## config.mk

```make
export PLATFORM = ihp-sg13g2
export DESIGN_NAME = trd_sched
export DESIGN_NICKNAME = d
export VERILOG_FILES = /design/src/rtl/trd_sched.sv
export SDC_FILE = /design/constraint.sdc
export NUM_CORES = 1
export LEC_CHECK = 0
export BUFFER_PORTS_ARGS = -buffer_cell sg13g2_buf_1
export CAP_MARGIN = 20
export CORE_ASPECT_RATIO = 1.1
export CORE_UTILIZATION = 25
export DETAILED_ROUTE_END_ITERATION = 10
export GPL_TIMING_DRIVEN = 0
export PLACE_DENSITY = 0.41
export SYNTH_ARGS = -nofsm -noshare
export SYNTH_HDL_FRONTEND = slang
export SYNTH_SLANG_ARGS = --single-unit
export TNS_END_PERCENT = 30
```

## constraint.sdc

```tcl
create_clock -name clk -period 4.3 [get_ports clk]
set_input_delay 0.215 -clock clk [delete_from_list [all_inputs] [get_ports clk]]
set_output_delay 0.215 -clock clk [all_outputs]
set_load 0.05 [all_outputs]
```

## src/rtl/trd_sched.sv

```systemverilog
// -----------------------------------------------------------------------------
// trd_sched
//
// Purpose:
//   This block holds the per-thread PC register file and the round-robin fetch
//   scheduler for the 8-thread core. It keeps the eight architectural PCs and
//   applies the PC selector's nxt_pc_* / pc_wr updates. It tracks which threads
//   are blocked on an outstanding I- or D-miss. Each cycle it presents the next
//   ready thread and that thread's PC to fetch.
//
// Ports:
//   clk             - single clock
//   rst             - synchronous, active-high reset
//   nxt_pc_0..7     - next-PC value for each thread
//   pc_wr[7:0]      - per-thread PC write enable
//   stall           - freezes thread selection
//   i_miss/_trd     - I-cache miss for a thread (blocks it)
//   d_miss/_trd     - D-cache miss for a thread (blocks it)
//   miss_done/_trd  - refill complete (unblocks that thread)
//   trd_en[7:0]     - thread enable mask
//   cur_trd[2:0]    - thread selected for fetch
//   cur_pc[31:0]    - PC of cur_trd
//   i_rd            - fetch valid
//   trd_blk[7:0]    - registered blocked-thread mask
// -----------------------------------------------------------------------------
module trd_sched #(
    parameter int          NUM_TRD  = 8,
    parameter logic [31:0] START_PC = 32'h0001_0100
) (
    input  logic               clk,
    input  logic               rst,
    input  logic [31:0]        nxt_pc_0,
    input  logic [31:0]        nxt_pc_1,
    input  logic [31:0]        nxt_pc_2,
    input  logic [31:0]        nxt_pc_3,
    input  logic [31:0]        nxt_pc_4,
    input  logic [31:0]        nxt_pc_5,
    input  logic [31:0]        nxt_pc_6,
    input  logic [31:0]        nxt_pc_7,
    input  logic [NUM_TRD-1:0] pc_wr,
    input  logic               stall,
    input  logic               i_miss,
    input  logic [2:0]         i_miss_trd,
    input  logic               d_miss,
    input  logic [2:0]         d_miss_trd,
    input  logic               miss_done,
    input  logic [2:0]         miss_done_trd,
    input  logic [NUM_TRD-1:0] trd_en,
    output logic [2:0]         cur_trd,
    output logic [31:0]        cur_pc,
    output logic               i_rd,
    output logic [NUM_TRD-1:0] trd_blk
);

    // Architectural state
    logic [31:0]        r_pc [NUM_TRD];
    logic [NUM_TRD-1:0] r_blk;
    logic [2:0]         r_cur_trd;
    logic [31:0]        r_cur_pc;
    logic               r_i_rd;
    // Set from reset until the first successful selection. While it is set
    // the search starts at thread 0 instead of cur_trd+1.
    logic               r_first;

    // Combinational helpers
    logic [31:0]        w_nxt_pc  [NUM_TRD];
    logic [31:0]        w_pc_upd  [NUM_TRD];
    logic [NUM_TRD-1:0] w_set_mask;
    logic [NUM_TRD-1:0] w_clr_mask;
    logic [NUM_TRD-1:0] w_blk_nxt;
    logic [NUM_TRD-1:0] w_rdy;
    logic [2:0]         w_origin;
    logic [2:0]         w_idx;
    logic [2:0]         w_sel;
    logic               w_found;

    assign w_nxt_pc[0] = nxt_pc_0;
    assign w_nxt_pc[1] = nxt_pc_1;
    assign w_nxt_pc[2] = nxt_pc_2;
    assign w_nxt_pc[3] = nxt_pc_3;
    assign w_nxt_pc[4] = nxt_pc_4;
    assign w_nxt_pc[5] = nxt_pc_5;
    assign w_nxt_pc[6] = nxt_pc_6;
    assign w_nxt_pc[7] = nxt_pc_7;

    // Per-thread decode of the miss/refill IDs. Each thread also gets its
    // post-write PC, which is both the next register value and the
    // same-cycle bypass value for selection.
    generate
        for (genvar gi = 0; gi < NUM_TRD; gi++) begin : g_trd
            assign w_set_mask[gi] = (i_miss && (i_miss_trd == 3'(gi))) ||
                                    (d_miss && (d_miss_trd == 3'(gi)));
            assign w_clr_mask[gi] = miss_done && (miss_done_trd == 3'(gi));
            assign w_pc_upd[gi]   = pc_wr[gi] ? w_nxt_pc[gi] : r_pc[gi];
        end
    endgenerate

    // A set wins over a clear on the same thread in the same cycle.
    assign w_blk_nxt = (r_blk & ~w_clr_mask) | w_set_mask;
    assign w_rdy     = trd_en & ~w_blk_nxt;

    // Rotating priority search: the first ready thread at or after w_origin.
    always_comb begin
        w_origin = r_first ? 3'd0 : (r_cur_trd + 3'd1);
        w_sel    = 3'd0;
        w_found  = 1'b0;
        w_idx    = 3'd0;
        for (int k = 0; k < NUM_TRD; k++) begin
            w_idx = w_origin + k[2:0];
            if (!w_found && w_rdy[w_idx]) begin
                w_sel   = w_idx;
                w_found = 1'b1;
            end
        end
    end

    // PC file: writes land regardless of stall.
    always_ff @(posedge clk) begin
        if (rst) begin
            for (int k = 0; k < NUM_TRD; k++) begin
                r_pc[k] <= START_PC;
            end
        end else begin
            for (int k = 0; k < NUM_TRD; k++) begin
                r_pc[k] <= w_pc_upd[k];
            end
        end
    end

    // Block mask
    always_ff @(posedge clk) begin
        if (rst) begin
            r_blk <= '0;
        end else begin
            r_blk <= w_blk_nxt;
        end
    end

    // Selection / fetch outputs
    always_ff @(posedge clk) begin
        if (rst) begin
            r_cur_trd <= 3'd0;
            r_cur_pc  <= START_PC;
            r_i_rd    <= 1'b0;
            r_first   <= 1'b1;
        end else if (stall) begin
            // Thread frozen, but a redirect of the current thread still lands
            // so that fetch resumes at the right address.
            if (pc_wr[r_cur_trd]) begin
                r_cur_pc <= w_nxt_pc[r_cur_trd];
            end
            r_i_rd <= r_i_rd & w_rdy[r_cur_trd];
        end else if (w_found) begin
            r_cur_trd <= w_sel;
            r_cur_pc  <= w_pc_upd[w_sel];
            r_i_rd    <= 1'b1;
            r_first   <= 1'b0;
        end else begin
            r_i_rd <= 1'b0;
        end
    end

    assign cur_trd = r_cur_trd;
    assign cur_pc  = r_cur_pc;
    assign i_rd    = r_i_rd;
    assign trd_blk = r_blk;

endmodule

```

==> flow_summary.json, run 1 <==
{
  "status": "complete, no violations",
  "overflow": 0,
  "cp_max_fo": 8,
  "fmax_ghz": 0.248,
  "postCtsSetupRepairBufs": 0,
  "clock-skew-final_ns": 0.00963,
  "tns_ns": 0,
  "drt_drc_violations_left": 0,
  "drtIter0Drc": 1524,
  "critPathRequiredTime_ns": 4.46,
  "grt_max_degree": 9,
  "syn_avg_cell_area_um2": 17.3,
  "clk_path_buf_depth": 3,
  "grt_pass1_vias": 19300,
  "power_leakage_nw": 6300,
  "start_kind": "flop",
  "viasPerCell": 6.59,
  "cts_hold_buf": 0,
  "ir_worst_vdd_mv": 2.76,
  "grt_pass1_wl_um": 201000,
  "slew_headroom_pct": 76.6,
  "numCtsBuffers": 47,
  "dpl.hpwl_um": 130000,
  "grt_usage_pct": 11.5,
  "syn_area_mm2": 0.0357,
  "wire_per_inst_um": 53.0,
  "insertion_delay_ns": 0.29,
  "yosys.area.top_type_share_pct": 41.3,
  "clockRootBuffer": "buf_16",
  "area_growth_pct": 22.3,
  "worst_hold_slack_ns": 0.178,
  "drv_fanout": 0,
  "clock_sinks": 301,
  "fin_cells": 2900,
  "period_share_pct": 93.6,
  "end_kind": "flop",
  "io_buffers": 312,
  "cts_tree": "done",
  "fin_nets": 3184,
  "criticalPathCategory": "flop to flop",
  "row_count": 104,
  "drv_slew": 0,
  "path_clk_slew_ns": 0.03,
  "die_x_um": 395,
  "pwr_density_cell_mw_per_mm2": 208,
  "seq_area_frac_synth_pct": 41.3,
  "p_total_w": 0.00907,
  "yosys_most_used_dff": "dfrbpq_1",
  "io_pins": 331,
  "crit_arrival_ns": 4.18,
  "cap_violations": 0,
  "synth_cell_type_count": 47,
  "drtAntennaViolNets": 0,
  "fin_util_pct": 30.8,
  "hold_viol": 0,
  "setup_viol": 0,
  "period_minus_slack_ns": 4.02,
  "wl_um": 154000,
  "taps": 0,
  "yosys-top-cells-area": "dfrbpq_1, mux2_1, mux4_1",
  "synth_area_leader_cell": "dfrbpq_1",
  "htreeDepth": 3,
  "netlist_instances": 2065,
  "firstDrtPassIters": 5,
  "min-delay-path-class": "input pin to flop",
  "core_mm2": 0.142,
  "initial_core_util_pct": 25.2,
  "antenna_found_initial": 10,
  "die_area_mm2": 0.171,
  "place_congestion": 0.536,
  "synth.top_cells.by_count": "dfrbpq_1, nor2b_1, nor2_1",
  "synth_warnings": 1,
  "synth_seq_cells": 301,
  "rsz0062_at_grt": "no",
  "dp_cells": 2848,
  "max_slew.worst_pin.slew_ns": 0.586,
  "die_h_um": 431,
  "layout-drive-gt1-share_pct": 7.04,
  "via_count": 19100,
  "synth.most_common_cell": "dfrbpq_1"
}
## final timing paths
kind | depth (start not counted) | slack [ns] | end | start
hold / removal | 3 | 0.18 | r_pc[0][82] | nxt_pc_2[18]
setup / recovery | 24 | 0.28 | cur_pc[31] | cur_trd[0]
hold reg to reg | 2 | 0.28 | cur_pc[11] | cur_pc[11]
setup reg to reg | 24 | 0.28 | cur_pc[31] | cur_trd[0]
## per-stage QoR
| step | setup slack [ns] | cell area (um2) |
|---|---|---|
| floorplan | 1.93 | 37900 |
| global placement | 1.36 | 40100 |
| detailed placement | 0.00337 | 41400 |
| CTS | 0.0321 | 43600 |
| global route | 0.0534 | 43600 |
| finish | 0.276 | 43600 |
## cell type report
type / instances / area [um2]
fillers: 9552 / 97900
inverters: 9 / 63.5
multi-input cells: 1510 / 18000
plain buffers: 244 / 2860
repair buffers: 483 / 3510
clock buffers: 50 / 2250
flip-flops and latches: 301 / 14700
diodes: 2 / 10.9
tie cells: 301 / 2180
## flip-flops by register name (all words and copies together), names as in the netlist
signal	flops
cur_pc	32
cur_trd	3
i_rd	1
r_first	1
r_pc	256
trd_blk	8
## kinds of logic after synthesis
group	count (synthesis)	synth area share (%)
and+or+nand+nor	860	21.6
AOI/OAI and AO/OA	377	11.1
DFF	301	41.3
muxes	270	17.7
buffers and inverters	253	8.19
xor gates and xnor gates	3	0.122
other	1	0.0203
## cell usage in the layout, fill, tap and decap left out, types with 2 or more instances in the layout
master and instances:
inv_2 2, nor4_2 4, nand2b_2 3, nand2_1 78
buf_1 610, buf_8 41, a22oi_1 28, antennanp 2
or2_1 24, inv_1 5, buf_2 44, o21ai_1 67
a21oi_1 184, nor2b_1 251, buf_4 28, nor4_1 3
and3_1 6, a221oi_1 73, tiehi 301, a21o_1 21
and2_1 42, nand3b_1 16, nand4_1 73, nand2b_1 6
nand3_1 80, nor2b_2 2, mux2_1 198, nor2_1 224
dfrbpq_1 301, nor3_2 10, inv_4 2, and4_1 8
nand2_2 6, xnor2_1 2, buf_16 53, a21oi_2 3
nor3_1 18, mux4_1 71
## routing by layer
layer / vias to the layer above / wire (um) / GRT usage (%)
Metal1: 9046 / - / -
Metal3: 769 / 67900 / 18.3
Metal2: 9267 / 77500 / 27.5
Metal5: - / 796 / 0.137
Metal4: 43 / 7660 / 0.850
## worst max-delay path, stage by stage, from the launching register on
cell and delay [ns]:
dfrbpq_1 0.27, buf_8 0.13, buf_1 0.19, xor2_1 0.18
and2_1 0.12, buf_4 0.10, buf_1 0.25, nor2_1 0.19
a22oi_1 0.12, or2_1 0.10, buf_1 0.10, and3_1 0.13
buf_4 0.11, nor4_2 0.05, a221oi_1 0.16, buf_2 0.16
buf_8 0.10, buf_2 0.19, buf_8 0.13, buf_2 0.22
buf_8 0.14, buf_1 0.33, a221oi_1 0.16, o21ai_1 0.14
nand3b_1 0.11
## timing repair
| item | CTS | global route |
|---|---|---|
| gates resized for setup | 1 | 2 |
| cloned | 0 | 0 |
| endpoints found under the setup margin | 4 | 10 |
## where the power goes
part,internal [W],switching [W]
Sequential,0.00402,0.0000517
Clock,0.00168,0.000985
Combinational,0.000926,0.00140
Total,0.00663,0.00243
Note: power is estimated with default switching activity, not from simulation.
==> run 2, diff against run 1 <==
--- a/config.mk
+++ b/config.mk
@@ -7,11 +7,13 @@
 export LEC_CHECK = 0
 export BUFFER_PORTS_ARGS = -buffer_cell sg13g2_buf_1
 export CAP_MARGIN = 20
+export CELL_PAD_IN_SITES_DETAIL_PLACEMENT = 1
+export CELL_PAD_IN_SITES_GLOBAL_PLACEMENT = 1
 export CORE_ASPECT_RATIO = 1.1
 export CORE_UTILIZATION = 25
 export DETAILED_ROUTE_END_ITERATION = 10
 export GPL_TIMING_DRIVEN = 0
-export PLACE_DENSITY = 0.41
+export PLACE_DENSITY = 0.49
 export SYNTH_ARGS = -nofsm -noshare
 export SYNTH_HDL_FRONTEND = slang
 export SYNTH_SLANG_ARGS = --single-unit
==> flow_summary.json, run 2 (synthesis results as in run 1) <==
{
  "drtIter0Drc": 1333,
  "numCtsBuffers": 47,
  "place_congestion": 0.541,
  "layout_commonest_cell": "buf_1",
  "io_pins": 331,
  "cts_hold_buf": 0,
  "max_slew.worst_pin.slew_ns": 0.697,
  "power_leakage_nw": 6100,
  "rsz0062_at_grt": "no",
  "clockRootBuffer": "buf_16",
  "grt_max_degree": 11,
  "end_kind": "flop",
  "fin_nets": 3184,
  "io_buffers": 312,
  "grt_pass1_vias": 19900,
  "start_kind": "flop",
  "dp_cells": 2847,
  "area_growth_pct": 22.2,
  "drtAntennaViolNets": 0,
  "initial_core_util_pct": 25.2,
  "insertion_delay_ns": 0.30,
  "row_count": 104,
  "criticalPathCategory": "flop to flop",
  "final_cell_mix": "buf_1, dfrbpq_1, tiehi, nor2b_1, nor2_1",
  "htreeDepth": 3,
  "grt_pass1_wl_um": 208000,
  "hold_viol": 0,
  "place_area_mm2": 0.0414,
  "cp_max_fo": 8,
  "wire_per_inst_um": 55.0,
  "viasPerCell": 6.57,
  "top_register": "r_pc",
  "status": "complete, no violations",
  "taps": 0,
  "largest_reg_flops": 256,
  "clk_path_buf_depth": 3,
  "firstDrtPassIters": 5,
  "dpl.hpwl_um": 136000,
  "fin_cells": 2900,
  "critPathRequiredTime_ns": 4.47,
  "clock-skew-final_ns": 0.0200,
  "drt_drc_violations_left": 0,
  "p_total_w": 0.00910,
  "pwr_density_cell_mw_per_mm2": 209,
  "core_mm2": 0.142,
  "period_minus_slack_ns": 3.95,
  "antenna_found_initial": 7,
  "postCtsSetupRepairBufs": 0,
  "cap_violations": 0,
  "setup_viol": 0,
  "worst_hold_slack_ns": 0.163,
  "layout-drive-gt1-share_pct": 7.11,
  "drv_slew": 0,
  "overflow": 0,
  "ir_worst_vdd_mv": 4.06,
  "grt_usage_pct": 11.9,
  "cts_tree": "done",
  "period_share_pct": 91.9,
  "drv_fanout": 0,
  "fmax_ghz": 0.253,
  "stdcell_area_mm2": 0.0436,
  "via_count": 19100,
  "crit_arrival_ns": 4.12,
  "slew_headroom_pct": 72.2,
  "wl_um": 159000,
  "min-delay-path-class": "input pin to flop",
  "die_area_mm2": 0.171,
  "path_clk_slew_ns": 0.03,
  "die_h_um": 431,
  "clock_sinks": 301,
  "die_x_um": 395,
  "fill_cells": 10200
}
-- run 2: per-layer routing --
metal	wire length [um]	part of all wire [%]	vias to the layer above	track usage (%)
Metal3	70900	45	619	19.1
Metal2	81500	51	9368	28.7
Metal1	-	-	9043	-
Metal5	163	0.10	-	0
Metal4	6800	4.3	21	0.735
-- run 2: what timing repair did --
action | CTS | global route
gates resized for setup | 2 | 3
endpoints found under the setup margin | 14 | 16
hold endpoints to repair | 0 | 0
-- run 2: where the power goes --
group	switching [W]	total, W	internal [W]
clock	0.000997	0.00266	0.00166
sequential	0.0000525	0.00408	0.00402
combinational	0.00143	0.00236	0.000927
total	0.00248	0.00910	0.00661
-- run 2: worst paths after layout --
| path | from | to | slack, ns | cells past startpoint |
|---|---|---|---|---|
| max | cur_trd[0] | cur_pc[12] | 0.35 | 21 |
| min | nxt_pc_7[11] | r_pc[1][107] | 0.16 | 3 |
| max reg2reg | cur_trd[0] | cur_pc[12] | 0.35 | 21 |
| min reg2reg | cur_pc[10] | cur_pc[10] | 0.29 | 2 |
-- run 2: stage by stage --
step / utilization, % / TNS [ns] / worst slack (ns)
floorplan: - / 0 / 1.93
finish: 30.8 / 0 / 0.348
detailed placement: 29.2 / -0.205 / -0.0898
CTS: 30.8 / 0 / 0.0286
global route: 30.8 / 0 / 0.122
global placement: 28.4 / 0 / 1.27
-- run 2: layout make-up --
| class | count | area [um2] | area share (%) |
|---|---|---|---|
| Antenna cell | 1 | 5.44 | 0.0125 |
| Sequential cell | 301 | 14700 | 33.8 |
| Timing Repair Buffer | 483 | 3510 | 8.06 |
| Multi-Input combinational cell | 1510 | 18000 | 41.3 |
| Clock buffer | 49 | 2220 | 5.09 |
| Buffer | 244 | 2860 | 6.56 |
| Inverter | 9 | 63.5 | 0.146 |
| Clock inverter | 2 | 12.7 | 0.0291 |
| Tie cell | 301 | 2180 | 5.01 |
-- run 2: worst max-delay path: stages (launching register included) --
cell and delay, ns:
dfrbpq_1 0.24, buf_8 0.12, buf_1 0.20, xor2_1 0.21, and2_1 0.12, buf_4 0.10, buf_2 0.17, mux2_1 0.20
a221oi_1 0.29, and2_2 0.20, or4_1 0.12, buf_8 0.08, a21oi_2 0.08, o21ai_1 0.25, buf_2 0.16, buf_8 0.09
buf_1 0.29, buf_4 0.21, buf_1 0.18, nand4_1 0.28, nand4_1 0.13, o21ai_1 0.09
==> run 3, diff against run 2 <==
==> constraint.sdc (replaced) <==
create_clock -name clk -period 5 [get_ports clk]
set_input_delay 0.25 -clock clk [delete_from_list [all_inputs] [get_ports clk]]
set_output_delay 0.25 -clock clk [all_outputs]
set_load 0.05 [all_outputs]
==> flow_summary.json, run 3 (synthesis results as in run 1) <==
{
  "viasPerCell": 6.58,
  "r2r_slack_ns": 0.61,
  "critPathLaunch": "cur_trd[0]",
  "fin_nets": 3184,
  "cp_max_fo": 8,
  "grt_pass1_vias": 19900,
  "clk_path_buf_depth": 3,
  "crit_arrival_ns": 4.55,
  "drtIter0Drc": 1377,
  "status": "complete, no violations",
  "power_leakage_nw": 6110,
  "drv_fanout": 0,
  "p_total_w": 0.00783,
  "final_cell_mix": "buf_1, dfrbpq_1, tiehi, nor2b_1, nor2_1",
  "numCtsBuffers": 47,
  "setup_viol": 0,
  "p_int_w": 0.00569,
  "io_pins": 331,
  "grt_usage_pct": 11.9,
  "initial_core_util_pct": 25.2,
  "insertion_delay_ns": 0.30,
  "die_x_um": 395,
  "stdcell_area_mm2": 0.0436,
  "crit_path_top_delay_cell": "buf_1",
  "ir_worst_vdd_mv": 3.49,
  "io_buffers": 312,
  "rr_endpoint": "cur_pc[1]",
  "n_antenna_cell": 0,
  "period_minus_slack_ns": 4.39,
  "fmax_ghz": 0.228,
  "hold_viol": 0,
  "layout_commonest_cell": "buf_1",
  "overflow": 0,
  "cpPeakStageDelay_ns": 0.32,
  "pwr_density_cell_mw_per_mm2": 180,
  "criticalPathCategory": "flop to flop",
  "clockRootBuffer": "buf_16",
  "grt_max_degree": 11,
  "worstReg2RegStart": "cur_trd[0]",
  "dpl.hpwl_um": 136000,
  "wl_um": 159000,
  "rsz0062_at_grt": "no",
  "drv_slew": 0,
  "cts_hold_buf": 0,
  "drtAntennaViolNets": 0,
  "crit_buf_inv": 13,
  "endpoint": "cur_pc[1]",
  "regArea_mm2": 0.0147,
  "path_clk_slew_ns": 0.03,
  "row_count": 104,
  "clock-skew-final_ns": 0.0193,
  "multi_input_area_mm2": 0.0180,
  "period_share_pct": 87.9,
  "slew_headroom_pct": 72.5,
  "tns_ns": 0,
  "via_count": 19100,
  "p_comb_share_pct": 26.0,
  "die_area_mm2": 0.171,
  "post-place-ws_ns": 0.610,
  "critical-path-top-delay-family": "buffers and inverters",
  "firstDrtPassIters": 5,
  "taps": 0,
  "grt_pass1_wl_um": 208000,
  "postCtsSetupRepairBufs": 0,
  "top_register": "r_pc",
  "power_frac_seq_pct": 44.8,
  "fill_cells": 10200,
  "place_area_mm2": 0.0414,
  "htreeDepth": 3,
  "crit_top_cell": "buf_1",
  "area_growth_pct": 22.2,
  "place_congestion": 0.541,
  "end_kind": "flop",
  "drt_drc_violations_left": 0,
  "antenna_found_initial": 7,
  "critPathRequiredTime_ns": 5.16,
  "layout_setup_ws_ns": 0.607,
  "core_mm2": 0.142,
  "start_kind": "flop",
  "wire_per_inst_um": 55.0,
  "p_clk_share_pct": 29.3,
  "clock_sinks": 301,
  "max_slew.worst_pin.slew_ns": 0.689,
  "cts.repair.resized": 0,
  "die_h_um": 431,
  "min-delay-path-class": "input pin to flop",
  "cap_violations": 0,
  "cp.depth": 24,
  "swShare_pct": 27.3,
  "layout-drive-gt1-share_pct": 6.93,
  "cts_tree": "done",
  "netSwitchingPower_w": 0.00214,
  "rr_worst_depth": 24,
  "largest_reg_flops": 256,
  "path_cells": "buf_8 > buf_1 > xor2_1 > and2_1 > buf_4 > buf_1 > nor2_1 > a22oi_1 > or2_1 > buf_1 > and3_1 > buf_4 > nor2_1 > a221oi_1 > buf_2 > buf_8 > buf_1 > buf_8 > buf_1 > buf_4 > buf_1 > a221oi_1 > o21ai_1 > nand3b_1"
}
## run 3: cell count changes in the layout (fill, tap and decap cells not counted)
cell,change
buf_2,-5
buf_1,+5
antennanp,-1
## run 3: worst min-delay path by stage
stage	startpoint	to	slack [ns]	depth (start not counted)
final	nxt_pc_7[11]	r_pc[1][107]	0.20	3
after global routing	nxt_pc_7[11]	r_pc[1][107]	0.14	3
after CTS	nxt_pc_7[11]	r_pc[1][107]	0.11	3
after detailed placement	cur_pc[10]	cur_pc[10]	0.28	2
after global placement	cur_pc[13]	cur_pc[13]	0.28	2
after floorplan	r_pc[0][102]	r_pc[0][102]	0.33	3
## run 3: per-layer routing
| layer | GRT usage [%] | vias to the layer above | part of all wire (%) | wire [um] |
|---|---|---|---|---|
| Metal5 | 0 | - | 0.11 | 174 |
| Metal4 | 0.735 | 25 | 3.9 | 6210 |
| Metal3 | 19.1 | 562 | 45 | 71000 |
| Metal2 | 28.7 | 9432 | 51 | 82100 |
| Metal1 | - | 9045 | - | - |
## run 3: worst register-to-register path, stage by stage, from the launching register on
cell	delay, ns
dfrbpq_1	0.24
buf_8	0.12
buf_1	0.20
xor2_1	0.21
and2_1	0.12
buf_4	0.10
buf_1	0.25
nor2_1	0.19
a22oi_1	0.12
or2_1	0.10
buf_1	0.09
and3_1	0.13
buf_4	0.11
nor2_1	0.06
a221oi_1	0.16
buf_2	0.16
buf_8	0.10
buf_1	0.31
buf_8	0.19
buf_1	0.32
buf_4	0.26
buf_1	0.27
a221oi_1	0.15
o21ai_1	0.19
nand3b_1	0.12
## run 3: area by class of cell
class / count / area share, %
multi-input cells: 1510 / 41.3
flip-flops and latches: 301 / 33.8
repair buffers: 483 / 8.04
plain buffers: 244 / 6.56
clock buffers: 49 / 5.10
tie cells: 301 / 5.01
inverters: 9 / 0.146
clock inverters: 2 / 0.0291
## run 3: power by group through the flow
stage          sequential (W)  combinational (W)  clock, W
6_report              0.00351            0.00204   0.00229
4_1_cts               0.00351            0.00202   0.00229
5_1_grt               0.00352            0.00216   0.00238
3_5_place_dp          0.00353            0.00201         0
3_3_place_gp          0.00353            0.00185         0
2_1_floorplan         0.00362            0.00112         0
## run 3: per-stage QoR
stage               instances  hold slack, ns  utilization [%]
finish                   2899           0.198             30.8
global route             2899           0.137             30.8
CTS                      2898           0.111             30.8
detailed placement       2847           0.284             29.2
global placement         2677           0.280             28.4
floorplan                2365           0.331                -
